Note: the PDK is modified. The flow below ran on ASAP7 with modified .lib files, in which the cells' delays, pin capacitances and power were randomly rescaled. The results are therefore not those of the original ASAP7. The other PDK files (.lef, .gds, wire RC) are unchanged.

===== config.mk =====
export PLATFORM = asap7
export DESIGN_NAME = uart_tx_fifo_cfg_flat
export DESIGN_NICKNAME = d
export VERILOG_FILES = /design/src/rtl/uart_tx_fifo_cfg_if.sv /design/src/rtl/uart_tx_fifo_cfg.sv /design/src/flat_wrapper.sv
export SDC_FILE = /design/constraint.sdc
export NUM_CORES = 1
export LEC_CHECK = 0
export ABC_AREA = 1
export BC_NLDM_LIB_FILES = /design/modified/asap7sc7p5t_AO_RVT_FF_nldm_211120.lib /design/modified/asap7sc7p5t_INVBUF_RVT_FF_nldm_220122.lib /design/modified/asap7sc7p5t_OA_RVT_FF_nldm_211120.lib /design/modified/asap7sc7p5t_SIMPLE_RVT_FF_nldm_211120.lib /design/modified/asap7sc7p5t_SEQ_RVT_FF_nldm_220123.lib
export BUFFER_PORTS_ARGS = -buffer_cell BUFx3_ASAP7_75t_R
export CORE_MARGIN = 1
export CORE_UTILIZATION = 43
export CORNER = BC
export CTS_CLUSTER_SIZE = 12
export DETAILED_ROUTE_END_ITERATION = 12
export GPL_ROUTABILITY_DRIVEN = 0
export PLACE_DENSITY = 0.61
export SYNTH_ARGS = -nofsm -noshare
export SYNTH_HDL_FRONTEND = slang
export SYNTH_SLANG_ARGS = --single-unit

===== constraint.sdc =====
# times in ps, capacitances in fF
create_clock -name CLK -period 890 [get_ports CLK]
set_clock_uncertainty 5 [all_clocks]
set_input_delay 133.5 -clock CLK [delete_from_list [all_inputs] [get_ports CLK]]
set_output_delay 133.5 -clock CLK [all_outputs]
set_load 0.5 [all_outputs]

===== src/rtl/uart_tx_fifo_cfg_if.sv =====
// Producer-side handshake bundle for the buffered UART transmitter.
// The master offers P_DATA with Data_Valid, and the slave accepts it while Data_Ready is high.
interface uart_tx_fifo_cfg_if #(
    parameter int DATA_WIDTH = 8
);
    logic [DATA_WIDTH-1:0] P_DATA;
    logic                  Data_Valid;
    logic                  Data_Ready;

    modport master (
        output P_DATA,
        output Data_Valid,
        input  Data_Ready
    );

    modport slave (
        input  P_DATA,
        input  Data_Valid,
        output Data_Ready
    );
endinterface


===== src/rtl/uart_tx_fifo_cfg.sv =====
// Buffered UART transmitter with a runtime-configurable frame format.
// An input FIFO feeds a frame FSM that uses a per-frame baud divider and sends data LSB first.
module uart_tx_fifo_cfg #(
    parameter int DATA_WIDTH = 8,
    parameter int FIFO_DEPTH = 4,
    parameter int DIV_W      = 16
) (
    input  logic                         CLK,
    input  logic                         RST,
    uart_tx_fifo_cfg_if.slave            bus,
    input  logic [3:0]                   DATA_LEN,
    input  logic                         PAR_EN,
    input  logic                         PAR_TYP,
    input  logic                         STOP_2,
    input  logic [DIV_W-1:0]             BAUD_DIV,
    output logic                         TX_OUT,
    output logic                         BUSY,
    output logic [$clog2(FIFO_DEPTH):0]  FIFO_LVL
);
    localparam int AW = $clog2(FIFO_DEPTH);
    localparam logic [AW:0] LVL_FULL = (AW+1)'(FIFO_DEPTH);
    localparam logic [3:0]  LEN_MAX  = 4'(DATA_WIDTH);

    typedef enum logic [2:0] {
        S_IDLE,
        S_START,
        S_DATA,
        S_PAR,
        S_STOP1,
        S_STOP2
    } state_t;

    logic [DATA_WIDTH-1:0] mem_q [FIFO_DEPTH];
    logic [AW-1:0]         wptr_q, rptr_q;
    logic [AW:0]           lvl_q, lvl_d;
    logic                  push, pop;
    logic [DATA_WIDTH-1:0] head, masked;
    logic [3:0]            len_eff;

    state_t                state_q, state_d;
    logic [DIV_W-1:0]      baud_q, baud_d;
    logic [DIV_W-1:0]      div_q, div_d;
    logic [3:0]            bit_q, bit_d;
    logic [3:0]            len_q, len_d;
    logic [DATA_WIDTH-1:0] sh_q, sh_d;
    logic                  par_q, par_d;
    logic                  pen_q, pen_d;
    logic                  stop2_q, stop2_d;
    logic                  tx_q, tx_d;
    logic                  busy_q, busy_d;
    logic                  tick_end, fin, load;

    assign bus.Data_Ready = !RST && (lvl_q != LVL_FULL);
    assign push     = bus.Data_Valid && bus.Data_Ready;
    assign head     = mem_q[rptr_q];
    assign TX_OUT   = tx_q;
    assign BUSY     = busy_q;
    assign FIFO_LVL = lvl_q;

    always_comb begin
        lvl_d = lvl_q;
        if (push && !pop) begin
            lvl_d = lvl_q + (AW+1)'(1);
        end else if (!push && pop) begin
            lvl_d = lvl_q - (AW+1)'(1);
        end
    end

    always_ff @(posedge CLK) begin
        if (RST) begin
            wptr_q <= '0;
            rptr_q <= '0;
            lvl_q  <= '0;
        end else begin
            if (push) begin
                mem_q[wptr_q] <= bus.P_DATA;
                wptr_q        <= wptr_q + AW'(1);
            end
            if (pop) begin
                rptr_q <= rptr_q + AW'(1);
            end
            lvl_q <= lvl_d;
        end
    end

    // Out-of-range lengths fall back to the full word; untransmitted bits are zeroed
    always_comb begin
        len_eff = LEN_MAX;
        if (DATA_LEN >= 4'd5 && DATA_LEN <= LEN_MAX) begin
            len_eff = DATA_LEN;
        end
        masked = '0;
        for (int i = 0; i < DATA_WIDTH; i++) begin
            masked[i] = head[i] & (i < int'(len_eff));
        end
    end

    always_comb begin
        state_d  = state_q;
        baud_d   = baud_q;
        div_d    = div_q;
        bit_d    = bit_q;
        len_d    = len_q;
        sh_d     = sh_q;
        par_d    = par_q;
        pen_d    = pen_q;
        stop2_d  = stop2_q;
        pop      = 1'b0;
        fin      = 1'b0;
        load     = 1'b0;
        tick_end = (baud_q == div_q);

        if (state_q != S_IDLE) begin
            baud_d = tick_end ? '0 : baud_q + DIV_W'(1);
        end

        unique case (state_q)
            S_IDLE: begin
                load = (lvl_q != '0);
            end
            S_START: begin
                if (tick_end) state_d = S_DATA;
            end
            S_DATA: begin
                if (tick_end) begin
                    if (bit_q == len_q - 4'd1) begin
                        bit_d   = '0;
                        state_d = pen_q ? S_PAR : S_STOP1;
                    end else begin
                        bit_d = bit_q + 4'd1;
                        sh_d  = sh_q >> 1;
                    end
                end
            end
            S_PAR: begin
                if (tick_end) state_d = S_STOP1;
            end
            S_STOP1: begin
                if (tick_end) begin
                    if (stop2_q) state_d = S_STOP2;
                    else         fin     = 1'b1;
                end
            end
            S_STOP2: begin
                if (tick_end) fin = 1'b1;
            end
            default: state_d = S_IDLE;
        endcase

        // Back-to-back frames restart directly from the last stop bit
        if (fin) begin
            if (lvl_q != '0) load    = 1'b1;
            else             state_d = S_IDLE;
        end

        if (load) begin
            pop     = 1'b1;
            state_d = S_START;
            baud_d  = '0;
            bit_d   = '0;
            sh_d    = masked;
            par_d   = (^masked) ^ PAR_TYP;
            len_d   = len_eff;
            pen_d   = PAR_EN;
            stop2_d = STOP_2;
            div_d   = BAUD_DIV;
        end

        tx_d = 1'b1;
        unique case (state_d)
            S_START: tx_d = 1'b0;
            S_DATA:  tx_d = sh_d[0];
            S_PAR:   tx_d = par_d;
            default: tx_d = 1'b1;
        endcase
        busy_d = (state_d != S_IDLE);
    end

    always_ff @(posedge CLK) begin
        if (RST) begin
            state_q <= S_IDLE;
            baud_q  <= '0;
            div_q   <= '0;
            bit_q   <= '0;
            len_q   <= LEN_MAX;
            sh_q    <= '0;
            par_q   <= 1'b0;
            pen_q   <= 1'b0;
            stop2_q <= 1'b0;
            tx_q    <= 1'b1;
            busy_q  <= 1'b0;
        end else begin
            state_q <= state_d;
            baud_q  <= baud_d;
            div_q   <= div_d;
            bit_q   <= bit_d;
            len_q   <= len_d;
            sh_q    <= sh_d;
            par_q   <= par_d;
            pen_q   <= pen_d;
            stop2_q <= stop2_d;
            tx_q    <= tx_d;
            busy_q  <= busy_d;
        end
    end
endmodule


===== src/flat_wrapper.sv =====
// flat-port wrapper written by rule: the top's interface ports become plain ports
module uart_tx_fifo_cfg_flat 
#(
    parameter int DATA_WIDTH = 8,
    parameter int FIFO_DEPTH = 4,
    parameter int DIV_W      = 16
)
  (CLK, RST, DATA_LEN, PAR_EN, PAR_TYP, STOP_2, BAUD_DIV, TX_OUT, BUSY, FIFO_LVL, bus_P_DATA, bus_Data_Valid, bus_Data_Ready);
  uart_tx_fifo_cfg_if #(.DATA_WIDTH(DATA_WIDTH)) bus_i ();
  input  logic CLK;
  input  logic RST;
  input  logic [3:0] DATA_LEN;
  input  logic PAR_EN;
  input  logic PAR_TYP;
  input  logic STOP_2;
  input  logic [DIV_W-1:0] BAUD_DIV;
  output logic TX_OUT;
  output logic BUSY;
  output logic [$clog2(FIFO_DEPTH):0] FIFO_LVL;
  input wire logic [$bits(bus_i.P_DATA)-1:0] bus_P_DATA;
  input wire logic [$bits(bus_i.Data_Valid)-1:0] bus_Data_Valid;
  output wire logic [$bits(bus_i.Data_Ready)-1:0] bus_Data_Ready;
  assign bus_i.P_DATA = bus_P_DATA;
  assign bus_i.Data_Valid = bus_Data_Valid;
  assign bus_Data_Ready = bus_i.Data_Ready;
  uart_tx_fifo_cfg #(.DATA_WIDTH(DATA_WIDTH), .FIFO_DEPTH(FIFO_DEPTH), .DIV_W(DIV_W)) u_core (.CLK(CLK), .RST(RST), .bus(bus_i), .DATA_LEN(DATA_LEN), .PAR_EN(PAR_EN), .PAR_TYP(PAR_TYP), .STOP_2(STOP_2), .BAUD_DIV(BAUD_DIV), .TX_OUT(TX_OUT), .BUSY(BUSY), .FIFO_LVL(FIFO_LVL));
endmodule

===== asap7_excerpts/config.mk =====
# Some lines of asap7/config.mk
# The design's config.mk overrides what is set with ?=.
export DONT_USE_CELLS          = *x1p*_ASAP7* *xp*_ASAP7*
export DONT_USE_CELLS          += SDF* ICG*
export MIN_ROUTING_LAYER       ?= M2
export MIN_CLK_ROUTING_LAYER   ?= M4
export MAX_ROUTING_LAYER       ?= M7

===== asap7_excerpts/tech.lef =====
# Some lines of asap7/lef/asap7_tech_1x_201209.lef
LAYER M1
  TYPE ROUTING ;
  DIRECTION VERTICAL ;
  PITCH 0.036 ;
  WIDTH 0.018 ;
END M1
LAYER M2
  TYPE ROUTING ;
  DIRECTION HORIZONTAL ;
  WIDTH 0.018 ;
  PITCH 0.045 0.036 ;
END M2
LAYER M3
  TYPE ROUTING ;
  DIRECTION VERTICAL ;
  PITCH 0.036 ;
  WIDTH 0.018 ;
END M3
LAYER M4
  TYPE ROUTING ;
  DIRECTION HORIZONTAL ;
  PITCH 0.048 ;
  WIDTH 0.024 ;
END M4
LAYER M5
  TYPE ROUTING ;
  DIRECTION VERTICAL ;
  PITCH 0.048 ;
  WIDTH 0.024 ;
END M5
LAYER M6
  TYPE ROUTING ;
  DIRECTION HORIZONTAL ;
  PITCH 0.064 ;
  WIDTH 0.032 ;
END M6
LAYER M7
  TYPE ROUTING ;
  DIRECTION VERTICAL ;
  PITCH 0.064 ;
  WIDTH 0.032 ;
  TYPE ROUTING ;
  DIRECTION VERTICAL ;
END M7
# Some lines of asap7/lef/asap7sc7p5t_28_R_1x_220121a.lef
SITE asap7sc7p5t
  CLASS CORE ;
  SIZE 0.054 BY 0.270 ;
END asap7sc7p5t

===== asap7_excerpts/setRC.tcl =====
# Some lines of asap7/setRC.tcl
# kohm/um and fF/um, for estimates until the routed wires are extracted.
set_layer_rc -layer M2 -resistance 4.62311E-02 -capacitance 1.84542E-01
set_layer_rc -layer M3 -resistance 3.63251E-02 -capacitance 1.53955E-01
set_layer_rc -layer M4 -resistance 2.03083E-02 -capacitance 1.89434E-01
set_layer_rc -layer M5 -resistance 1.93005E-02 -capacitance 1.71593E-01
set_layer_rc -layer M6 -resistance 1.18619E-02 -capacitance 1.76146E-01
set_layer_rc -layer M7 -resistance 1.25311E-02 -capacitance 1.47030E-01
set_wire_rc -signal -resistance 3.23151E-02 -capacitance 1.73323E-01
set_wire_rc -clock -resistance 5.13971E-02 -capacitance 1.44549E-01

===== asap7_excerpts/modified/cells.lib =====
/* modified .lib: these are not the original PDK's values */
/* An excerpt, not the whole library; the values are the modified ones that the flow read. It holds,
   for a selection of cell families, the type with the most instances after synthesis of the first
   run. Some cells of the worst setup path after layout of the first run are included. Delay tables
   are given for some arcs of that path, cut to the rows and columns near its slews and loads. Where
   several tables fit an arc's edges, the slowest sets its delay; tables that set no delay on this
   path are left out. Further tables are examples, with their first few index points only. All files
   have the units and conditions of the first. Other cells, attributes and tables are omitted. */
/* /design/modified/asap7sc7p5t_AO_RVT_FF_nldm_211120.lib (modified) */
library (asap7sc7p5t_AO_RVT_FF_nldm_211120) {
  delay_model : table_lookup;
  capacitive_load_unit (1,ff);
  leakage_power_unit : "1pW";
  time_unit : "1ps";
  voltage_unit : "1V";
  nom_voltage : 0.77;
  lu_table_template (delay_template_7x7_x1) {
    variable_1 : input_net_transition;
    variable_2 : total_output_net_capacitance;
  }
  cell (AO21x1_ASAP7_75t_R) {
    area : 0.08748;
    leakage_power () {
      value : 52.4897;
    }
    pin (Y) {
      direction : output;
      function : "(A1 * A2) + (B)";
      max_capacitance : 46.08;
      timing () {
        related_pin : "A1";
        timing_sense : positive_unate;
        timing_type : combinational;
        cell_rise (delay_template_7x7_x1) {
          index_1 ("5, 10, 20");
          index_2 ("0.72, 1.44, 2.88");
          values ( \
            "18.0891, 21.4261, 27.4033", \
            "19.3771, 22.7196, 28.6888", \
            "21.5096, 24.9133, 30.946" \
          );
        }
      }
    }
    pin (A1) {
      direction : input;
      capacitance : 0.899012;
      rise_capacitance : 0.899012;
      fall_capacitance : 0.886816;
    }
    pin (A2) {
      direction : input;
      capacitance : 0.919551;
      rise_capacitance : 0.919551;
      fall_capacitance : 0.919301;
    }
    pin (B) {
      direction : input;
      capacitance : 0.919971;
      rise_capacitance : 0.908886;
      fall_capacitance : 0.919971;
    }
  }
}
/* /design/modified/asap7sc7p5t_INVBUF_RVT_FF_nldm_220122.lib (modified) */
library (asap7sc7p5t_INVBUF_RVT_FF_nldm_211120) {
  lu_table_template (delay_template_7x7_x1) {
    variable_1 : input_net_transition;
    variable_2 : total_output_net_capacitance;
  }
  cell (BUFx2_ASAP7_75t_R) {
    area : 0.0729;
    leakage_power () {
      value : 62.6246;
    }
    pin (Y) {
      direction : output;
      function : "A";
      max_capacitance : 92.16;
      timing () {
        related_pin : "A";
        timing_sense : positive_unate;
        timing_type : combinational;
        cell_rise (delay_template_7x7_x1) {
          index_1 ("5, 10");
          index_2 ("1.44, 2.88");
          values ( \
            "13.603, 16.0545", \
            "15.2375, 17.6828" \
          );
        }
      }
    }
    pin (A) {
      direction : input;
      capacitance : 0.577042;
      rise_capacitance : 0.577042;
      fall_capacitance : 0.576706;
    }
  }
  cell (INVx1_ASAP7_75t_R) {
    area : 0.04374;
    leakage_power () {
      value : 35.8778;
    }
    pin (Y) {
      direction : output;
      function : "!A";
      max_capacitance : 46.08;
      timing () {
        related_pin : "A";
        timing_sense : negative_unate;
        timing_type : combinational;
        cell_rise (delay_template_7x7_x1) {
          index_1 ("40, 80");
          index_2 ("1.44, 2.88, 5.76");
          values ( \
            "14.6169, 20.3687, 29.0782", \
            "19.7507, 27.4179, 39.1431" \
          );
        }
      }
    }
    pin (A) {
      direction : input;
      capacitance : 0.779436;
      rise_capacitance : 0.779393;
      fall_capacitance : 0.779436;
    }
  }
}
/* /design/modified/asap7sc7p5t_OA_RVT_FF_nldm_211120.lib (modified) */
library (asap7sc7p5t_OA_RVT_FF_nldm_211120) {
  lu_table_template (delay_template_7x7_x1) {
    variable_1 : input_net_transition;
    variable_2 : total_output_net_capacitance;
  }
  cell (OA31x2_ASAP7_75t_R) {
    area : 0.2187;
    pin (Y) {
      direction : output;
      function : "(A1 * B1) + (A2 * B1) + (A3 * B1)";
      max_capacitance : 92.16;
      timing () {
        related_pin : "B1";
        timing_sense : positive_unate;
        timing_type : combinational;
        when : "(A1 * !A2 * !A3)";
        cell_rise (delay_template_7x7_x1) {
          index_1 ("10, 20, 40");
          index_2 ("5.76, 11.52");
          values ( \
            "32.6038, 41.6511", \
            "34.7267, 43.7799", \
            "38.5235, 47.5938" \
          );
        }
      }
    }
    pin (A1) {
      direction : input;
      capacitance : 1.49459;
      rise_capacitance : 1.46686;
      fall_capacitance : 1.49459;
    }
    pin (A2) {
      direction : input;
      capacitance : 1.50118;
      rise_capacitance : 1.47684;
      fall_capacitance : 1.50118;
    }
    pin (A3) {
      direction : input;
      capacitance : 1.7728;
      rise_capacitance : 1.7728;
      fall_capacitance : 1.77036;
    }
    pin (B1) {
      direction : input;
      capacitance : 0.850931;
      rise_capacitance : 0.850931;
      fall_capacitance : 0.839419;
    }
  }
  cell (OAI21x1_ASAP7_75t_R) {
    area : 0.11664;
    leakage_power () {
      value : 92.4903;
    }
    pin (Y) {
      direction : output;
      function : "(!A1 * !A2) + (!B)";
      max_capacitance : 46.08;
    }
    pin (A1) {
      direction : input;
      capacitance : 1.89599;
      rise_capacitance : 1.89599;
      fall_capacitance : 1.87413;
    }
    pin (A2) {
      direction : input;
      capacitance : 1.65075;
      rise_capacitance : 1.64874;
      fall_capacitance : 1.65075;
    }
    pin (B) {
      direction : input;
      capacitance : 2.1097;
      rise_capacitance : 2.10875;
      fall_capacitance : 2.1097;
    }
  }
}
/* /design/modified/asap7sc7p5t_SIMPLE_RVT_FF_nldm_211120.lib (modified) */
library (asap7sc7p5t_SIMPLE_RVT_FF_nldm_250407) {
  lu_table_template (delay_template_7x7) {
    variable_1 : input_net_transition;
    variable_2 : total_output_net_capacitance;
  }
  power_lut_template (power_template_7x7) {
    variable_1 : input_transition_time;
    variable_2 : total_output_net_capacitance;
  }
  cell (AND3x1_ASAP7_75t_R) {
    area : 0.08748;
    cell_leakage_power : 57.3892;
    leakage_power () {
      value : 57.3892;
    }
    pin (Y) {
      direction : output;
      function : "(A * B * C)";
      max_capacitance : 46.08;
      timing () {
        related_pin : "A";
        timing_sense : positive_unate;
        timing_type : combinational;
        cell_rise (delay_template_7x7) {
          index_1 ("80, 160, 320");
          index_2 ("0.72, 1.44, 2.88");
          values ( \
            "47.7603, 52.2794, 59.9697", \
            "59.2669, 64.0652, 71.9086", \
            "75.3889, 80.7917, 89.1839" \
          );
        }
      }
    }
    pin (A) {
      direction : input;
      capacitance : 0.783986;
      rise_capacitance : 0.782906;
      fall_capacitance : 0.783986;
    }
    pin (B) {
      direction : input;
      capacitance : 0.734936;
      rise_capacitance : 0.734936;
      fall_capacitance : 0.721531;
    }
    pin (C) {
      direction : input;
      capacitance : 0.7745;
      rise_capacitance : 0.7745;
      fall_capacitance : 0.760174;
    }
  }
  cell (NAND2x1_ASAP7_75t_R) {
    area : 0.08748;
    cell_leakage_power : 67.181;
    leakage_power () {
      value : 67.181;
    }
    pin (Y) {
      direction : output;
      function : "(!A) + (!B)";
      max_capacitance : 46.08;
      internal_power () {
        related_pin : "B";
        rise_power (power_template_7x7) {
          index_1 ("5, 10");
          index_2 ("0.72, 1.44, 2.88");
          values ( \
            "0.217553, 0.237856, 0.256433", \
            "0.198421, 0.216036, 0.236525" \
          );
        }
      }
    }
    pin (A) {
      direction : input;
      capacitance : 1.52136;
      rise_capacitance : 1.52136;
      fall_capacitance : 1.47389;
    }
    pin (B) {
      direction : input;
      capacitance : 1.52358;
      rise_capacitance : 1.52131;
      fall_capacitance : 1.52358;
    }
  }
  cell (NAND2x2_ASAP7_75t_R) {
    area : 0.1458;
    pin (Y) {
      direction : output;
      function : "(!A) + (!B)";
      max_capacitance : 92.16;
      timing () {
        related_pin : "B";
        timing_sense : negative_unate;
        timing_type : combinational;
        cell_fall (delay_template_7x7) {
          index_1 ("40, 80");
          index_2 ("11.52, 23.04");
          values ( \
            "36.0368, 53.6953", \
            "45.719, 68.6629" \
          );
        }
      }
    }
    pin (A) {
      direction : input;
      capacitance : 2.95972;
      rise_capacitance : 2.95972;
      fall_capacitance : 2.87103;
    }
    pin (B) {
      direction : input;
      capacitance : 3.13268;
      rise_capacitance : 3.12731;
      fall_capacitance : 3.13268;
    }
  }
  cell (NOR2x1_ASAP7_75t_R) {
    area : 0.08748;
    cell_leakage_power : 34.8634;
    leakage_power () {
      value : 34.8634;
    }
    pin (Y) {
      direction : output;
      function : "(!A * !B)";
      max_capacitance : 46.08;
      internal_power () {
        related_pin : "B";
        rise_power (power_template_7x7) {
          index_1 ("5, 10, 20");
          index_2 ("0.72, 1.44");
          values ( \
            "0.285561, 0.29216", \
            "0.278223, 0.283696", \
            "0.276927, 0.279704" \
          );
        }
      }
    }
    pin (A) {
      direction : input;
      capacitance : 1.45985;
      rise_capacitance : 1.41069;
      fall_capacitance : 1.45985;
    }
    pin (B) {
      direction : input;
      capacitance : 1.47961;
      rise_capacitance : 1.47961;
      fall_capacitance : 1.47699;
    }
  }
  cell (NOR2x2_ASAP7_75t_R) {
    area : 0.1458;
    pin (Y) {
      direction : output;
      function : "(!A * !B)";
      max_capacitance : 92.16;
      timing () {
        related_pin : "B";
        timing_sense : negative_unate;
        timing_type : combinational;
        cell_fall (delay_template_7x7) {
          index_1 ("20, 40, 80, 160");
          index_2 ("5.76, 11.52, 23.04");
          values ( \
            "24.565, 35.3792, 56.4757", \
            "31.4073, 44.8088, 66.4811", \
            "40.5959, 58.2785, 85.2942", \
            "52.6361, 76.0762, 111.605" \
          );
        }
      }
    }
    pin (A) {
      direction : input;
      capacitance : 2.82514;
      rise_capacitance : 2.73197;
      fall_capacitance : 2.82514;
    }
    pin (B) {
      direction : input;
      capacitance : 2.98362;
      rise_capacitance : 2.98362;
      fall_capacitance : 2.97796;
    }
  }
  cell (OR2x2_ASAP7_75t_R) {
    area : 0.08748;
    cell_leakage_power : 75.8273;
    leakage_power () {
      value : 75.8273;
    }
    pin (Y) {
      direction : output;
      function : "(A) + (B)";
      max_capacitance : 92.16;
      timing () {
        related_pin : "A";
        timing_sense : positive_unate;
        timing_type : combinational;
        cell_rise (delay_template_7x7) {
          index_1 ("5, 10, 20");
          index_2 ("1.44, 2.88, 5.76");
          values ( \
            "18.8545, 21.9635, 27.4443", \
            "20.9146, 24.0156, 29.5065", \
            "24.7974, 27.8982, 33.3746" \
          );
        }
      }
    }
    pin (A) {
      direction : input;
      capacitance : 0.665978;
      rise_capacitance : 0.651353;
      fall_capacitance : 0.665978;
    }
    pin (B) {
      direction : input;
      capacitance : 0.663569;
      rise_capacitance : 0.663569;
      fall_capacitance : 0.662906;
    }
  }
  cell (XNOR2x2_ASAP7_75t_R) {
    area : 0.16038;
    cell_leakage_power : 138.929;
    leakage_power () {
      value : 138.929;
    }
    pin (Y) {
      direction : output;
      function : "(A * B) + (!A * !B)";
      max_capacitance : 92.16;
      timing () {
        related_pin : "A";
        timing_sense : non_unate;
        timing_type : combinational;
        cell_rise (delay_template_7x7) {
          index_1 ("5, 10, 20");
          index_2 ("1.44, 2.88");
          values ( \
            "27.7853, 30.8236", \
            "29.3335, 32.3791", \
            "32.0433, 35.085" \
          );
        }
      }
    }
    pin (A) {
      direction : input;
      capacitance : 1.21211;
      rise_capacitance : 1.20493;
      fall_capacitance : 1.21211;
    }
    pin (B) {
      direction : input;
      capacitance : 1.13606;
      rise_capacitance : 1.13606;
      fall_capacitance : 1.0284;
    }
  }
}
/* /design/modified/asap7sc7p5t_SEQ_RVT_FF_nldm_220123.lib (modified) */
library (asap7sc7p5t_SEQ_RVT_FF_nldm_220123) {
  lu_table_template (delay_template_7x7) {
    variable_1 : input_net_transition;
    variable_2 : total_output_net_capacitance;
  }
  power_lut_template (passive_power_template_7x1) {
    variable_1 : input_transition_time;
  }
  cell (DFFHQNx1_ASAP7_75t_R) {
    area : 0.2916;
    leakage_power () {
      value : 114.53;
    }
    pin (QN) {
      direction : output;
      function : "IQN";
      max_capacitance : 46.08;
      timing () {
        related_pin : "CLK";
        timing_sense : non_unate;
        timing_type : rising_edge;
        cell_fall (delay_template_7x7) {
          index_1 ("20, 40, 80");
          index_2 ("5.76, 11.52, 23.04");
          values ( \
            "94.5736, 120.166, 167.299", \
            "101.355, 126.929, 174.085", \
            "110.314, 135.86, 183.05" \
          );
        }
      }
    }
    pin (CLK) {
      direction : input;
      capacitance : 0.52201;
      rise_capacitance : 0.517449;
      fall_capacitance : 0.52201;
      internal_power () {
        when : "(!D * !QN)";
        fall_power (passive_power_template_7x1) {
          index_1 ("5, 10, 20");
          values ( \
            "0.437963, 0.434428, 0.431281" \
          );
        }
      }
    }
    pin (D) {
      direction : input;
      capacitance : 0.62135;
      rise_capacitance : 0.62135;
      fall_capacitance : 0.619256;
    }
    ff (IQN,IQNN) {
      clocked_on : "CLK";
      next_state : "!D";
    }
  }
}

The following results are with the modified .lib, not the original.
== Word level (Yosys, flattened, before mapping) ==
Memory sizes are Yosys's and may differ from the RTL's. A register that Yosys moved wholly into a read port is not among the register bits.
Index checks and enable logic that the tools add are counted.

* Add/sub/neg operators: 7
* Magnitude comparators: 10
* Eq/ne operators: 12
* Mux-type cells: 35
* Bitwise operators: 9
* Reduce and logical (&&, ||, !) cells: 20

{| class="wikitable"
|+ Operators by type and width
! cell !! count
|-
| $mux W3 || 12
|-
| $mux W8 || 4
|-
| $add A16 B1 Y16 const B || 1
|-
| $eq A16 B16 Y1 || 1
|-
| $lt A3 B4 Y1 const A || 4
|-
| $mux W16 || 1
|-
| $pmux W3 S5 || 1
|-
| $eq A3 B2 Y1 const B || 4
|-
| $mux W1 || 11
|-
| $reduce_bool A3 Y1 || 3
|-
| $and A1 B1 Y1 || 8
|-
| $lt A1 B4 Y1 const A || 2
|-
| $lt A2 B4 Y1 const A || 2
|-
| $mux W4 || 2
|-
| $reduce_xor A8 Y1 || 1
|-
| $eq A3 B1 Y1 const B || 2
|-
| $eq A3 B3 Y1 const B || 2
|-
| $reduce_bool A2 Y1 || 3
|-
| $logic_and A1 B1 Y1 || 5
|-
| $add A2 B1 Y2 const B || 2
|-
| $add A4 B1 Y4 const B || 1
|-
| $eq A4 B4 Y1 || 1
|-
| $ge A4 B3 Y1 const B || 1
|-
| $le A4 B4 Y1 const B || 1
|-
| 14 further kinds || 18
|}

* Register bits after elaboration: 63
* Bits in writable memories: 32
* Input bits: 34
* Output and inout port bits: 6
* Word-level logic and storage cells: 109
* Memories: 1

{| class="wikitable"
|+ Memory list
! memory !! depth !! width !! read ports !! clocked after Yosys merged registers in !! wr ports !! RTL line !! RTL
|-
| u_core.mem_q || 4 || 8 || 1 || 1 || 1 || uart_tx_fifo_cfg.sv:33 || <nowiki>logic [DATA_WIDTH-1:0] mem_q [FIFO_DEPTH];</nowiki>
|}

== Depth between registers and ports, before layout ==
Gate-level depths: netlist of the first run.

* Depth after elaboration: 10
* Depth in mapped cells: 13
* Gate-level depth less buffers: 13

== Worst setup path after synthesis of the first run ==
OpenSTA, ideal clock, no wires.

* Path type: input to register
* Start point: input port RST
* End point: memory u_core.mem_q[1][5]
* Setup time: 19.0 ps
* Data arrival time: 413.3 ps
* Required time: 866.0 ps
* Slack: 452.7 ps
* Stages on the path: 10
* Buffers on the path: 3
* Cells stage by stage: BUFx2 AO21x1 INVx1 AND3x1 BUFx2 INVx1 NOR2x1 BUFx3 NOR2x1 AO21x1

* Longest elaborated chain between the ends: 6

{| class="wikitable"
|+ RTL lines
! what !! RTL line !! RTL
|-
| start, declared || flat_wrapper.sv:11 || <nowiki>input logic RST;</nowiki>
|-
| $logic_not A1 Y1 || uart_tx_fifo_cfg.sv:53 || <nowiki>assign bus.Data_Ready = !RST && (lvl_q != LVL_FULL);</nowiki>
|-
| $logic_and A1 B1 Y1 || uart_tx_fifo_cfg.sv:53 ||
|-
| net bus_Data_Ready || flat_wrapper.sv:22 || <nowiki>output wire logic [$bits(bus_i.Data_Ready)-1:0] bus_Data_Ready;</nowiki>
|-
| $logic_and A1 B1 Y1 || uart_tx_fifo_cfg.sv:54 || <nowiki>assign push = bus.Data_Valid && bus.Data_Ready;</nowiki>
|-
| $mux W1 || uart_tx_fifo_cfg.sv:75 || <nowiki>if (push) begin</nowiki>
|-
| $mux W1 || uart_tx_fifo_cfg.sv:70 || <nowiki>if (RST) begin</nowiki>
|-
| $mux W1 (not written as such) || uart_tx_fifo_cfg.sv:76 || <nowiki>mem_q[wptr_q] <= bus.P_DATA;</nowiki>
|-
| end, declared || uart_tx_fifo_cfg.sv:33 ||
|}

The timed path passes the listed nets, and every way through them passes these cells.

== Worst setup path in the final report of the first run ==
* Start point: register u_core.state_q[0]
* End point: register u_core.baud_q[5]

* Longest elaborated chain between the ends: 5
* Elaborated cells between the ends (all ways): 9

{| class="wikitable"
|+ RTL lines
! what !! RTL line !! RTL
|-
| start, declared || uart_tx_fifo_cfg.sv:40 || <nowiki>state_t state_q, state_d;</nowiki>
|-
| start signal, assigned || uart_tx_fifo_cfg.sv:193 || <nowiki>state_q <= state_d;</nowiki>
|-
| $logic_not A3 Y1 || uart_tx_fifo_cfg.sv:117 || <nowiki>unique case (state_q)</nowiki>
|-
| $mux W1 || uart_tx_fifo_cfg.sv:117 ||
|-
| $mux W1 || uart_tx_fifo_cfg.sv:152 || <nowiki>if (lvl_q != '0) load = 1'b1;</nowiki>
|-
| $mux W1 || uart_tx_fifo_cfg.sv:151 || <nowiki>if (fin) begin</nowiki>
|-
| $reduce_or A2 Y1 (no line) || -- ||
|-
| end signal, assigned || uart_tx_fifo_cfg.sv:194 || <nowiki>baud_q <= baud_d;</nowiki>
|-
| end, declared || uart_tx_fifo_cfg.sv:41 || <nowiki>logic [DIV_W-1:0] baud_q, baud_d;</nowiki>
|}

Several ways; a longest one is shown, not always the timed one.
A chain may end at the register's enable or synchronous reset.

== Use of the excerpt's cells after synthesis of the first run ==
{| class="wikitable"
|+ Cells by type
! cell type !! count !! total area (µm²)
|-
| DFFHQNx1 || 97 || 28.285
|-
| INVx1 || 87 || 3.805
|-
| NOR2x1 || 62 || 5.424
|-
| NAND2x1 || 51 || 4.461
|-
| AO21x1 || 44 || 3.849
|-
| OAI21x1 || 33 || 3.849
|-
| BUFx2 || 19 || 1.385
|-
| AND3x1 || 16 || 1.400
|-
| XNOR2x2 || 15 || 2.406
|-
| OR2x2 || 11 || 0.962
|-
| NAND2x2 || 5 || 0.729
|-
| NOR2x2 || 5 || 0.729
|-
| OA31x2 || 1 || 0.219
|-
| types not in the excerpt (20) || 133 || 16.796
|-
| all cells || 579 || 74.300
|}

== Worst setup path after layout of the first run, arc by arc ==
With extracted wires. A load is pins plus wire; the timer also models wire resistance, so a delay can differ from the table's value at that load.

* Path type: register to register
* Launch clock arrival: 52.2 ps

{| class="wikitable"
|+ Arcs
! cell type !! arc !! edges !! input wire delay (ps) !! input slew (ps) !! fanout !! output load (fF) !! arc delay (ps)
|-
| DFFHQNx1 || CLK->QN || rise->fall || 0.0 || 23.6 || 7 || 9.19 || 110.6
|-
| NAND2x2 || A->Y || fall->rise || 0.7 || 98.7 || 3 || 5.47 || 50.4
|-
| NOR2x2 || B->Y || rise->fall || 0.4 || 56.6 || 10 || 13.10 || 52.7
|-
| INVx1 || A->Y || fall->rise || 2.4 || 72.1 || 3 || 3.57 || 28.5
|-
| OA31x2 || B1->Y || rise->rise || 0.2 || 36.6 || 3 || 5.87 || 37.6
|-
| NOR2x2 || B->Y || rise->fall || 1.0 || 26.1 || 6 || 9.35 || 33.4
|-
| INVx4 || A->Y || fall->rise || 0.9 || 63.2 || 13 || 22.86 || 32.9
|-
| NAND2x2 || B->Y || rise->fall || 4.1 || 49.6 || 7 || 12.72 || 39.9
|-
| NOR2x2 || B->Y || fall->rise || 0.9 || 63.3 || 15 || 20.60 || 74.8
|-
| AND3x1 || A->Y || rise->rise || 4.8 || 120.1 || 1 || 0.87 || 54.5
|}

* Data arrival time: 583.0 ps
* Required time: 918.5 ps
* Slack: 335.5 ps

The following results are with the modified .lib, not the original.
==> results.tsv, run 1 <==
stage	metric	value	unit
detailed_routing	drc	0	
critical_path	cp-start-kind	flop	
clock_network	cts_hold_buf	0	
sta	drv_slew	0	
logic_synthesis	syn_inst	579	
pwr	pwr-share-clk	12.8	%
logic_synthesis	syn_area	74.3	um^2
min_path	hold_class	reg -> reg	
clock_network	cts_num_sinks	97	
floorplanning	die_h	15.1	um
clock_network	htree_levels	3	
logic_synthesis	ys_warn_count	1	
min_path	hold_end	u_core.len_q[1]$_SDFFE_PP0P_	
floorplanning	io_pins	40	
global_routing	grt_overflow	0	
critical_path	worstPathArrival	583	ps
floorplanning	die_x	15.1	um
critical_path	crit_required	918	ps
cells_and_area	stdcell_count	703	
pwr	p_int	279	uW
global_routing	groute.usage.overall	6.86	%
pwr	ir_drop	1.75	mV
logic_synthesis	synth_seq_cells	97	
pwr	combinationalPowerShare	58.2	%
min_path	holdPathStages	1	
cells_and_area	drive_above_1_share	25.2	%
logic_synthesis	synth_top_area_share	38.1	%
global_routing	grt_pass1_wl	2040	um
sta	relSlewSlack	26.0	%
critical_path	cp_max_fo	15	
detailed_routing	routed_wl	1230	um
floorplanning	initial_core_util	43.9	%
pwr	p_seq_share	29.0	%
min_path	hold_start	u_core.len_q[1]$_SDFFE_PP0P_	
clock_network	cts_tree	done	
sta	rsz0062_at_grt	false	
floorplanning	coreArea	169	um^2
critical_path	r2r_slack	335	ps
detailed_routing	first_pass_iters	4	
logic_synthesis	synth.area.top_cells	DFFHQNx1 (38%), NOR2x1 (7.3%), NAND2x1 (6.0%)	
placement	dp_cells	687	
sta	finalHoldViolCount	0	
sta	tns	0	ps
global_routing	grt_max_degree	23	
clock_network	cts.clk_slew.worst_paths	24	ps
critical_path	crit_start	u_core.state_q[0]$_SDFF_PP0_	
pwr	p_sw_share	56.0	%
critical_path	reg2reg_depth	9	
floorplanning	std_cell_rows	48	
detailed_routing	wl_per_cell	1.75	um
logic_synthesis	synthFlopType	DFFHQNx1	
clock_network	cts_buffer_depth	2	
logic_synthesis	yosys.area.top_type	DFFHQNx1	
critical_path	worstSetupEndpointType	flop	
sta	whs	69.2	ps
sta	setup_viol	0	
logic_synthesis	synth.top_cells.by_count	DFFHQNx1 (97), INVx1 (87), NOR2x1 (62)	
clock_network	cts.repair.resized	0	
job	maxCapViolations	0	
detailed_routing	drtIter0Drc	106	
logic_synthesis	yosysSeqAreaShare	38.1	%
sta	min_period	555	ps
clock_network	postCtsSetupRepairBufs	0	
critical_path	r2r-end	u_core.baud_q[5]$_SDFFE_PP0P_	
global_routing	grt_pass1_vias	4361	
detailed_routing	drtAntennaViolNets	0	
clock_network	clk_latency	54	ps
placement	hpwl	928	um
detailed_routing	viasPerCell	6.44	
cells_and_area	synthToLayoutAreaGrowth	7.28	%
logic_synthesis	yosysMostFrequentCell	DFFHQNx1	
detailed_routing	via_count	4524	
pwr	power_density	7970	nW/um^2
floorplanning	die-area	229	um^2
cells_and_area	diodes	0	
sta	period_share	62.3	%
status	status	complete, no violations	
logic_synthesis	syn_nets	613	
placement	numPortBuffers	39	
pwr	p_switching	356	uW
clock_network	numCtsBuffers	9	
critical_path	r2r_start	u_core.state_q[0]$_SDFF_PP0_	
clock_network	cts-root-buf	BUFx4	
cells_and_area	fin_nets	636	
logic_synthesis	avgSynthCellArea	0.128	um^2
sta	fmax	1800	MHz
logic_synthesis	ys_types	33	
critical_path	critPathKind	reg -> reg	
sta	tightest_slew	237	ps
logic_synthesis	synthArstFlopShare	0	%
pwr	power_leakage	0.0401	uW
## layout by cell type, fill, tap and decap left out, types with 3 or more instances in the layout
cell type   n
XNOR2x2    15
AO21x1     44
XOR2x2     14
BUFx3      40
OAI22x1    15
NOR2x1     62
AND2x2      7
NOR2x2      5
INVx4       5
OA21x2     21
AO22x1     20
OAI21x1    33
INVx2       4
BUFx4       9
OA211x2     6
OA22x2      3
NAND2x2     5
NAND2x1    51
OR4x1       7
OR2x2      11
AND3x4      5
AND3x1     16
AOI21x1     4
INVx1      87
OR3x1       7
DFFHQNx1   97
XNOR2x1     6
## power groups by stage
stage | logic [uW] | clock network (uW) | registers [uW]
floorplan | 349 | 0 | 178
global placement | 369 | 0 | 188
detailed placement | 371 | 0 | 189
CTS | 372 | 83.0 | 184
global route | 387 | 87.5 | 187
finish | 369 | 81.6 | 184
## per-stage QoR
step | setup WS [ps] | utilization, % | power, uW | instance area [um^2]
floorplan | 453 | - | 527 | 74.3
global placement | 345 | 46.2 | 557 | 78.2
detailed placement | 336 | 46.2 | 559 | 78.2
CTS | 341 | 47.1 | 639 | 79.7
global route | 322 | 47.1 | 662 | 79.7
finish | 335 | 47.1 | 635 | 79.7
## registers in the layout, indices dropped and copies added, names as in the netlist, 2 cells and up, named ones only
signal           flops
u_core.baud_q       16
u_core.FIFO_LVL      3
u_core.state_q       3
u_core.len_q         4
u_core.sh_q          8
u_core.rptr_q        2
u_core.bit_q         4
u_core.wptr_q        2
u_core.div_q        16
u_core.mem_q        32
## worst max path at each step
stage / end / slack (ps) / cells past startpoint
global placement: u_core.baud_q[12]$_SDFFE_PP0P_ / 345 / 11
CTS: u_core.baud_q[12]$_SDFFE_PP0P_ / 341 / 11
finish: u_core.baud_q[5]$_SDFFE_PP0P_ / 335 / 9
floorplan: u_core.mem_q[1][5]$_DFFE_PP_ / 453 / 10
global route: u_core.baud_q[7]$_SDFFE_PP0P_ / 322 / 9
detailed placement: u_core.baud_q[12]$_SDFFE_PP0P_ / 336 / 11
## layer usage
layer	share of wire, %	wire (um)	vias up	track usage [%]
M7	0	0	-	0
M6	0	0	0	0
M5	2.9	36	0	2.42
M4	6.2	76	33	1.91
M3	45	552	155	12.5
M2	46	565	2433	16.9
M1	-	-	1903	-
## cell families (layout without fill, tap and decap cells)
group / after synthesis / after routing / synth area share [%]
xor gates and xnor gates: 35 / 35 / 7.67
AOI/OAI and AO/OA: 148 / 148 / 22.4
DFF: 97 / 97 / 38.1
buffers and inverters: 119 / 147 / 8.71
and+or+nand+nor: 180 / 180 / 23.2
## worst max-delay path: stages, from the launching register on
cell	delay [ps]
DFFHQNx1	111
NAND2x2	50
NOR2x2	53
INVx1	29
OA31x2	38
NOR2x2	33
INVx4	33
NAND2x2	40
NOR2x2	75
AND3x1	54
## final cells by class
cell class / count / area [um^2]
fillers: 871 / 89.7
multi-input cells: 363 / 39.5
flip-flops and latches: 97 / 28.3
inverters: 91 / 4.07
repair buffers: 40 / 3.50
well taps: 96 / 2.80
clock buffers: 9 / 0.919
clock inverters: 7 / 0.598
(Power assumes the default switching activity.)
==> run 2: changes to the inputs <==
--- a/config.mk
+++ b/config.mk
@@ -5,7 +5,7 @@
 export SDC_FILE = /design/constraint.sdc
 export NUM_CORES = 1
 export LEC_CHECK = 0
-export ABC_AREA = 1
+export ABC_AREA = 0
 export BC_NLDM_LIB_FILES = /design/modified/asap7sc7p5t_AO_RVT_FF_nldm_211120.lib /design/modified/asap7sc7p5t_INVBUF_RVT_FF_nldm_220122.lib /design/modified/asap7sc7p5t_OA_RVT_FF_nldm_211120.lib /design/modified/asap7sc7p5t_SIMPLE_RVT_FF_nldm_211120.lib /design/modified/asap7sc7p5t_SEQ_RVT_FF_nldm_220123.lib
 export BUFFER_PORTS_ARGS = -buffer_cell BUFx3_ASAP7_75t_R
 export CORE_MARGIN = 1
==> constraint.sdc (replaced) <==
# times in ps, capacitances in fF
create_clock -name CLK -period 530 [get_ports CLK]
set_clock_uncertainty 5 [all_clocks]
set_input_delay 79.5 -clock CLK [delete_from_list [all_inputs] [get_ports CLK]]
set_output_delay 79.5 -clock CLK [all_outputs]
set_load 0.5 [all_outputs]
The following results are with the modified .lib, not the original.
==> results.tsv, run 2 <==
stage	metric	value	unit
status	status	complete, no violations	
placement	dpl-instance-area	73.5	um^2
critical_path	worstSetupEndpointType	flop	
logic_synthesis	syn_inst	505	
detailed_routing	drtIter0Drc	118	
critical_path	path_cells	XNOR2x2, AND4x1, AND5x1, AND5x1, OAI21x1, BUFx3, NAND2x1, OA211x2	
cells_and_area	largest_register_ffs	32	
sta	finalWorstSetupSlack	39.7	ps
detailed_routing	first_pass_iters	3	
logic_synthesis	synth_top_area_share	41.3	%
cells_and_area	final_util	48.4	%
logic_synthesis	syn_nets	539	
sta	tightest_slew	131	ps
detailed_routing	routed_wl	1190	um
clock_network	clk_latency	52	ps
critical_path	reg2reg_depth	8	
sta	drv_slew	0	
critical_path	cp-start-kind	flop	
min_path	hold_class	in -> reg	
floorplanning	std_cell_rows	46	
cells_and_area	drive_above_1_share	36.3	%
critical_path	worst_path_most_repeated_cell	AND5x1	
global_routing	grt_max_degree	36	
cells_and_area	largestRegisters	u_core.mem_q: 32 flops, u_core.baud_q: 16 flops, u_core.div_q: 16 flops	
sta	period_share	92.5	%
min_path	hold_end	u_core.sh_q[7]$_SDFFE_PP0P_	
critical_path	worstPathArrival	525	ps
clock_network	cts_num_sinks	97	
sta	rsz0062_at_grt	false	
global_routing	groute.usage.overall	7.03	%
critical_path	r2r_slack	40	ps
sta	tns	0	ps
job	maxCapViolations	0	
clock_network	htree_levels	3	
floorplanning	die_x	14.6	um
logic_synthesis	synth.area.top_cells	DFFHQNx1 (41%), NAND2x1 (6.5%), XNOR2x2 (6.1%)	
logic_synthesis	ys_warn_count	1	
detailed_routing	drc	0	
critical_path	r2r-end	u_core.pen_q$_SDFFE_PP0P_	
pwr	power_density	14800	nW/um^2
sta	finalHoldViolCount	0	
sta	relSlewSlack	59.1	%
logic_synthesis	syn_area	68.5	um^2
clock_network	cts_tree	done	
critical_path	cpPeakStageDelay	92	ps
placement	hpwl	852	um
logic_synthesis	ys_types	37	
cells_and_area	synthToLayoutAreaGrowth	10.4	%
critical_path	critPathKind	reg -> reg	
sta	setup_viol	0	
critical_path	crit_required	565	ps
clock_network	numCtsBuffers	9	
cells_and_area	top_register	u_core.mem_q	
logic_synthesis	synth.top_cells.by_count	DFFHQNx1 (97), NAND2x1 (51), AO21x1 (46)	
placement	numPortBuffers	39	
clock_network	cts-root-buf	BUFx4	
global_routing	grt_pass1_vias	4062	
global_routing	grt_pass1_wl	1910	um
global_routing	grt_overflow	0	
clock_network	cts.repair.resized	0	
floorplanning	io_pins	40	
logic_synthesis	synth-compound-area-share	19.2	%
cells_and_area	fin_nets	575	
pwr	ir_drop	3.30	mV
logic_synthesis	avgSynthCellArea	0.136	um^2
min_path	holdPathStages	2	
detailed_routing	viasPerCell	6.89	
cells_and_area	final_common_cell	DFFHQNx1	
placement	pre_cts_ws	39.9	ps
floorplanning	die_h	14.6	um
critical_path	cp_max_fo	30	
detailed_routing	wl_per_cell	1.87	um
clock_network	cts.clk_slew.worst_paths	23	ps
logic_synthesis	synthFlopType	DFFHQNx1	
floorplanning	die-area	214	um^2
critical_path	cpMaxStageDelayCell	DFFHQNx1	
cells_and_area	final_area	75.6	um^2
logic_synthesis	synth_xor_area_share	8.43	%
logic_synthesis	synthArstFlopShare	0	%
critical_path	crit_family	simple AND/OR/NAND/NOR gates	
sta	min_period	490	ps
critical_path	r2r_start	u_core.baud_q[6]$_SDFFE_PP0P_	
critical_path	cp_num_buf_inv	1	
clock_network	cts_hold_buf	0	
logic_synthesis	yosys.area.top_type	DFFHQNx1	
floorplanning	initial_core_util	43.8	%
logic_synthesis	yosysMostFrequentCell	DFFHQNx1	
detailed_routing	drtAntennaViolNets	0	
detailed_routing	via_count	4386	
cells_and_area	layout_common_cells	DFFHQNx1 (97), BUFx3 (54), NAND2x1 (51), AO21x1 (46), NOR2x1 (39)	
sta	fmax	2040	MHz
logic_synthesis	synth_seq_cells	97	
logic_synthesis	synth_fa_ha_area_share	0	%
cells_and_area	diodes	0	
min_path	hold_start	RST	
pwr	power_leakage	0.0397	uW
logic_synthesis	synthSimpleGateAreaFrac	25.6	%
logic_synthesis	synth_comb_area_leader	simple AND/OR/NAND/NOR gates	
clock_network	postCtsSetupRepairBufs	0	
logic_synthesis	yosysSeqAreaShare	41.3	%
floorplanning	coreArea	156	um^2
clock_network	cts_buffer_depth	2	
[run 2: power breakdown]
| part | internal, uW | total (uW) | switching (uW) | leakage (uW) |
|---|---|---|---|---|
| Clock | 61.7 | 157 | 95.6 | 0.00133 |
| Combinational | 261 | 605 | 345 | 0.0269 |
| Sequential | 262 | 353 | 90.7 | 0.0115 |
[run 2: per-layer routing]
layer	share of wire, %	wire length (um)	global-route usage, %	up-vias
M1	-	-	-	1784
M2	46	548	17.2	2401
M3	44	526	12.7	163
M4	6.3	75	1.94	38
M5	3.6	43	2.66	0
M6	0	0	0	0
M7	0	0	0	-
[run 2: metrics by stage]
step	power, uW	std cells	hold slack, ps
after floorplan	902	505	61.0
after global placement	961	622	62.9
after detailed placement	965	622	63.4
after CTS	1120	637	29.6
after global routing	1160	637	28.8
final	1120	637	31.2
[run 2: cell type report]
cell class | count | area (um^2)
Fill cell | 788 | 80.7
Timing Repair Buffer | 54 | 4.72
Clock inverter | 3 | 0.204
Tap cell | 92 | 2.68
Multi-Input combinational cell | 347 | 36.4
Inverter | 32 | 1.40
Clock buffer | 12 | 1.87
Sequential cell | 97 | 28.3
[run 2: how the worst max path moves through the flow]
stage | depth (start not counted) | end | slack [ps] | from
2_1_floorplan | 9 | u_core.baud_q[14]$_SDFFE_PP0P_ | 54 | u_core.state_q[0]$_SDFF_PP0_
3_3_place_gp | 8 | u_core.baud_q[2]$_SDFFE_PP0P_ | 43 | u_core.baud_q[15]$_SDFFE_PP0P_
6_report | 8 | u_core.pen_q$_SDFFE_PP0P_ | 40 | u_core.baud_q[6]$_SDFFE_PP0P_
5_1_grt | 8 | u_core.stop2_q$_SDFFE_PP0P_ | 29 | u_core.baud_q[15]$_SDFFE_PP0P_
3_5_place_dp | 8 | u_core.baud_q[2]$_SDFFE_PP0P_ | 40 | u_core.baud_q[6]$_SDFFE_PP0P_
4_1_cts | 9 | flop | 42 | u_core.baud_q[6]$_SDFFE_PP0P_
[run 2: cells by family (layout without fill, tap and decap cells)]
family	after synthesis	in the layout
DFF	97	97
AOI/OAI and AO/OA	123	123
xor gates and xnor gates	36	36
and+or+nand+nor	188	188
buffers and inverters	61	101
==> run 3: changes to the inputs <==
--- a/config.mk
+++ b/config.mk
@@ -8,6 +8,7 @@
 export ABC_AREA = 0
 export BC_NLDM_LIB_FILES = /design/modified/asap7sc7p5t_AO_RVT_FF_nldm_211120.lib /design/modified/asap7sc7p5t_INVBUF_RVT_FF_nldm_220122.lib /design/modified/asap7sc7p5t_OA_RVT_FF_nldm_211120.lib /design/modified/asap7sc7p5t_SIMPLE_RVT_FF_nldm_211120.lib /design/modified/asap7sc7p5t_SEQ_RVT_FF_nldm_220123.lib
 export BUFFER_PORTS_ARGS = -buffer_cell BUFx3_ASAP7_75t_R
+export CORE_ASPECT_RATIO = 0.9
 export CORE_MARGIN = 1
 export CORE_UTILIZATION = 43
 export CORNER = BC
The following results are with the modified .lib, not the original.
==> results.tsv, run 3 (synthesis results as in run 2) <==
stage	metric	value	unit
sta	finalHoldViolCount	0	
sta	period_share	92.6	%
critical_path	cp_max_fo	11	
cells_and_area	drive_above_1_share	36.3	%
job	maxCapViolations	0	
cells_and_area	top_register	u_core.mem_q	
cells_and_area	stdcell_count	633	
critical_path	worstSetupEndpointType	flop	
sta	setup_viol	0	
detailed_routing	drc	0	
global_routing	grt_pass1_wl	1890	um
floorplanning	io_pins	40	
min_path	hold_class	in -> reg	
cells_and_area	layout_common_cells	DFFHQNx1 (97), BUFx3 (53), NAND2x1 (51), AO21x1 (46), NOR2x1 (39)	
pwr	ir_drop	3.09	mV
cells_and_area	fillers	802	
detailed_routing	drtAntennaViolNets	0	
critical_path	r2r_start	u_core.baud_q[15]$_SDFFE_PP0P_	
floorplanning	std_cell_rows	44	
cells_and_area	largest_register_ffs	32	
critical_path	critPathKind	reg -> reg	
sta	drv_slew	0	
floorplanning	die-area	214	um^2
placement	hpwl	854	um
sta	relSlewSlack	59.5	%
status	status	complete, no violations	
placement	dp_cells	618	
global_routing	grt_pass1_vias	4122	
detailed_routing	first_pass_iters	2	
clock_network	cts_hold_buf	0	
pwr	power_leakage	0.0395	uW
floorplanning	coreArea	157	um^2
critical_path	cp_num_buf_inv	1	
pwr	power_density	14600	nW/um^2
cells_and_area	fin_nets	575	
cells_and_area	largestRegisters	u_core.mem_q: 32 flops, u_core.baud_q: 16 flops, u_core.div_q: 16 flops	
placement	numPortBuffers	39	
critical_path	cpPeakStageDelay	90	ps
clock_network	numCtsBuffers	9	
detailed_routing	drtIter0Drc	64	
floorplanning	die_h	14.0	um
cells_and_area	final_common_cell	DFFHQNx1	
min_path	hold_start	BAUD_DIV[12]	
sta	finalWorstSetupSlack	39.5	ps
global_routing	grt_overflow	0	
sta	rsz0062_at_grt	false	
detailed_routing	via_count	4293	
critical_path	worstPathArrival	518	ps
critical_path	path_cells	XNOR2x2, AND4x1, AND5x1, AND5x1, OAI21x1, BUFx3, OR2x2, XNOR2x2, NOR2x1	
detailed_routing	viasPerCell	6.78	
clock_network	cts_tree	done	
critical_path	cpMaxStageDelayCell	DFFHQNx1	
pwr	totalPowerFinal	1100	uW
placement	pre_cts_ws	37.4	ps
clock_network	cts_num_sinks	97	
global_routing	grt_max_degree	36	
critical_path	crit_required	557	ps
critical_path	crit_family	simple AND/OR/NAND/NOR gates	
detailed_routing	wl_per_cell	1.84	um
clock_network	cts.repair.resized	0	
floorplanning	initial_core_util	43.6	%
sta	min_period	491	ps
clock_network	cts-root-buf	BUFx4	
cells_and_area	final_util	47.9	%
clock_network	postCtsSetupRepairBufs	0	
sta	tightest_slew	130	ps
clock_network	cts.clk_slew.worst_paths	22	ps
critical_path	crit_start	u_core.baud_q[15]$_SDFFE_PP0P_	
sta	fmax	2040	MHz
global_routing	groute.usage.overall	7.00	%
clock_network	cts_buffer_depth	2	
clock_network	htree_levels	3	
sta	tns	0	ps
cells_and_area	synthToLayoutAreaGrowth	9.84	%
floorplanning	die_x	15.3	um
cells_and_area	diodes	0	
detailed_routing	routed_wl	1170	um
clock_network	clk_latency	53	ps
critical_path	cp-start-kind	flop	
[run 3: cell type report]
type                            instances  area, um^2  share of cell area, %
Sequential cell                        97        28.3                   37.6
Timing Repair Buffer                   54        4.78                   6.36
Clock inverter                          4       0.277                  0.368
Multi-Input combinational cell        347        36.4                   48.4
Tap cell                               88        2.57                   3.41
Inverter                               32        1.40                   1.86
Clock buffer                           11        1.47                   1.96
[run 3: where the power goes]
group	switching, uW	internal [uW]
Sequential	91.2	262
Clock	94.6	47.4
Combinational	343	261
[run 3: layer usage]
metal	vias up	global-route usage (%)	share of wire [%]	wire length, um
M1	1784	-	-	-
M2	2346	17.3	47	544
M3	128	12.5	44	514
M4	35	2.72	6.0	70
M5	0	1.89	3.1	36
M6	0	0	0	0
M7	-	0	0	0
[run 3: stage by stage]
stage,hold WS [ps],cell area [um^2]
after floorplan,61.0,68.5
after global placement,62.9,73.5
after detailed placement,63.1,73.5
after CTS,29.0,75.2
after global routing,27.7,75.2
final,32.1,75.2
[run 3: final timing paths]
check,depth (start not counted),slack [ps],end
worst max-delay path,9,39,flop
worst min-delay path,2,32,u_core.div_q[12]$_SDFFE_PP0P_
worst max register to register,9,39,flop
worst min register to register,1,63,u_core.len_q[3]$_SDFFE_PP1P_
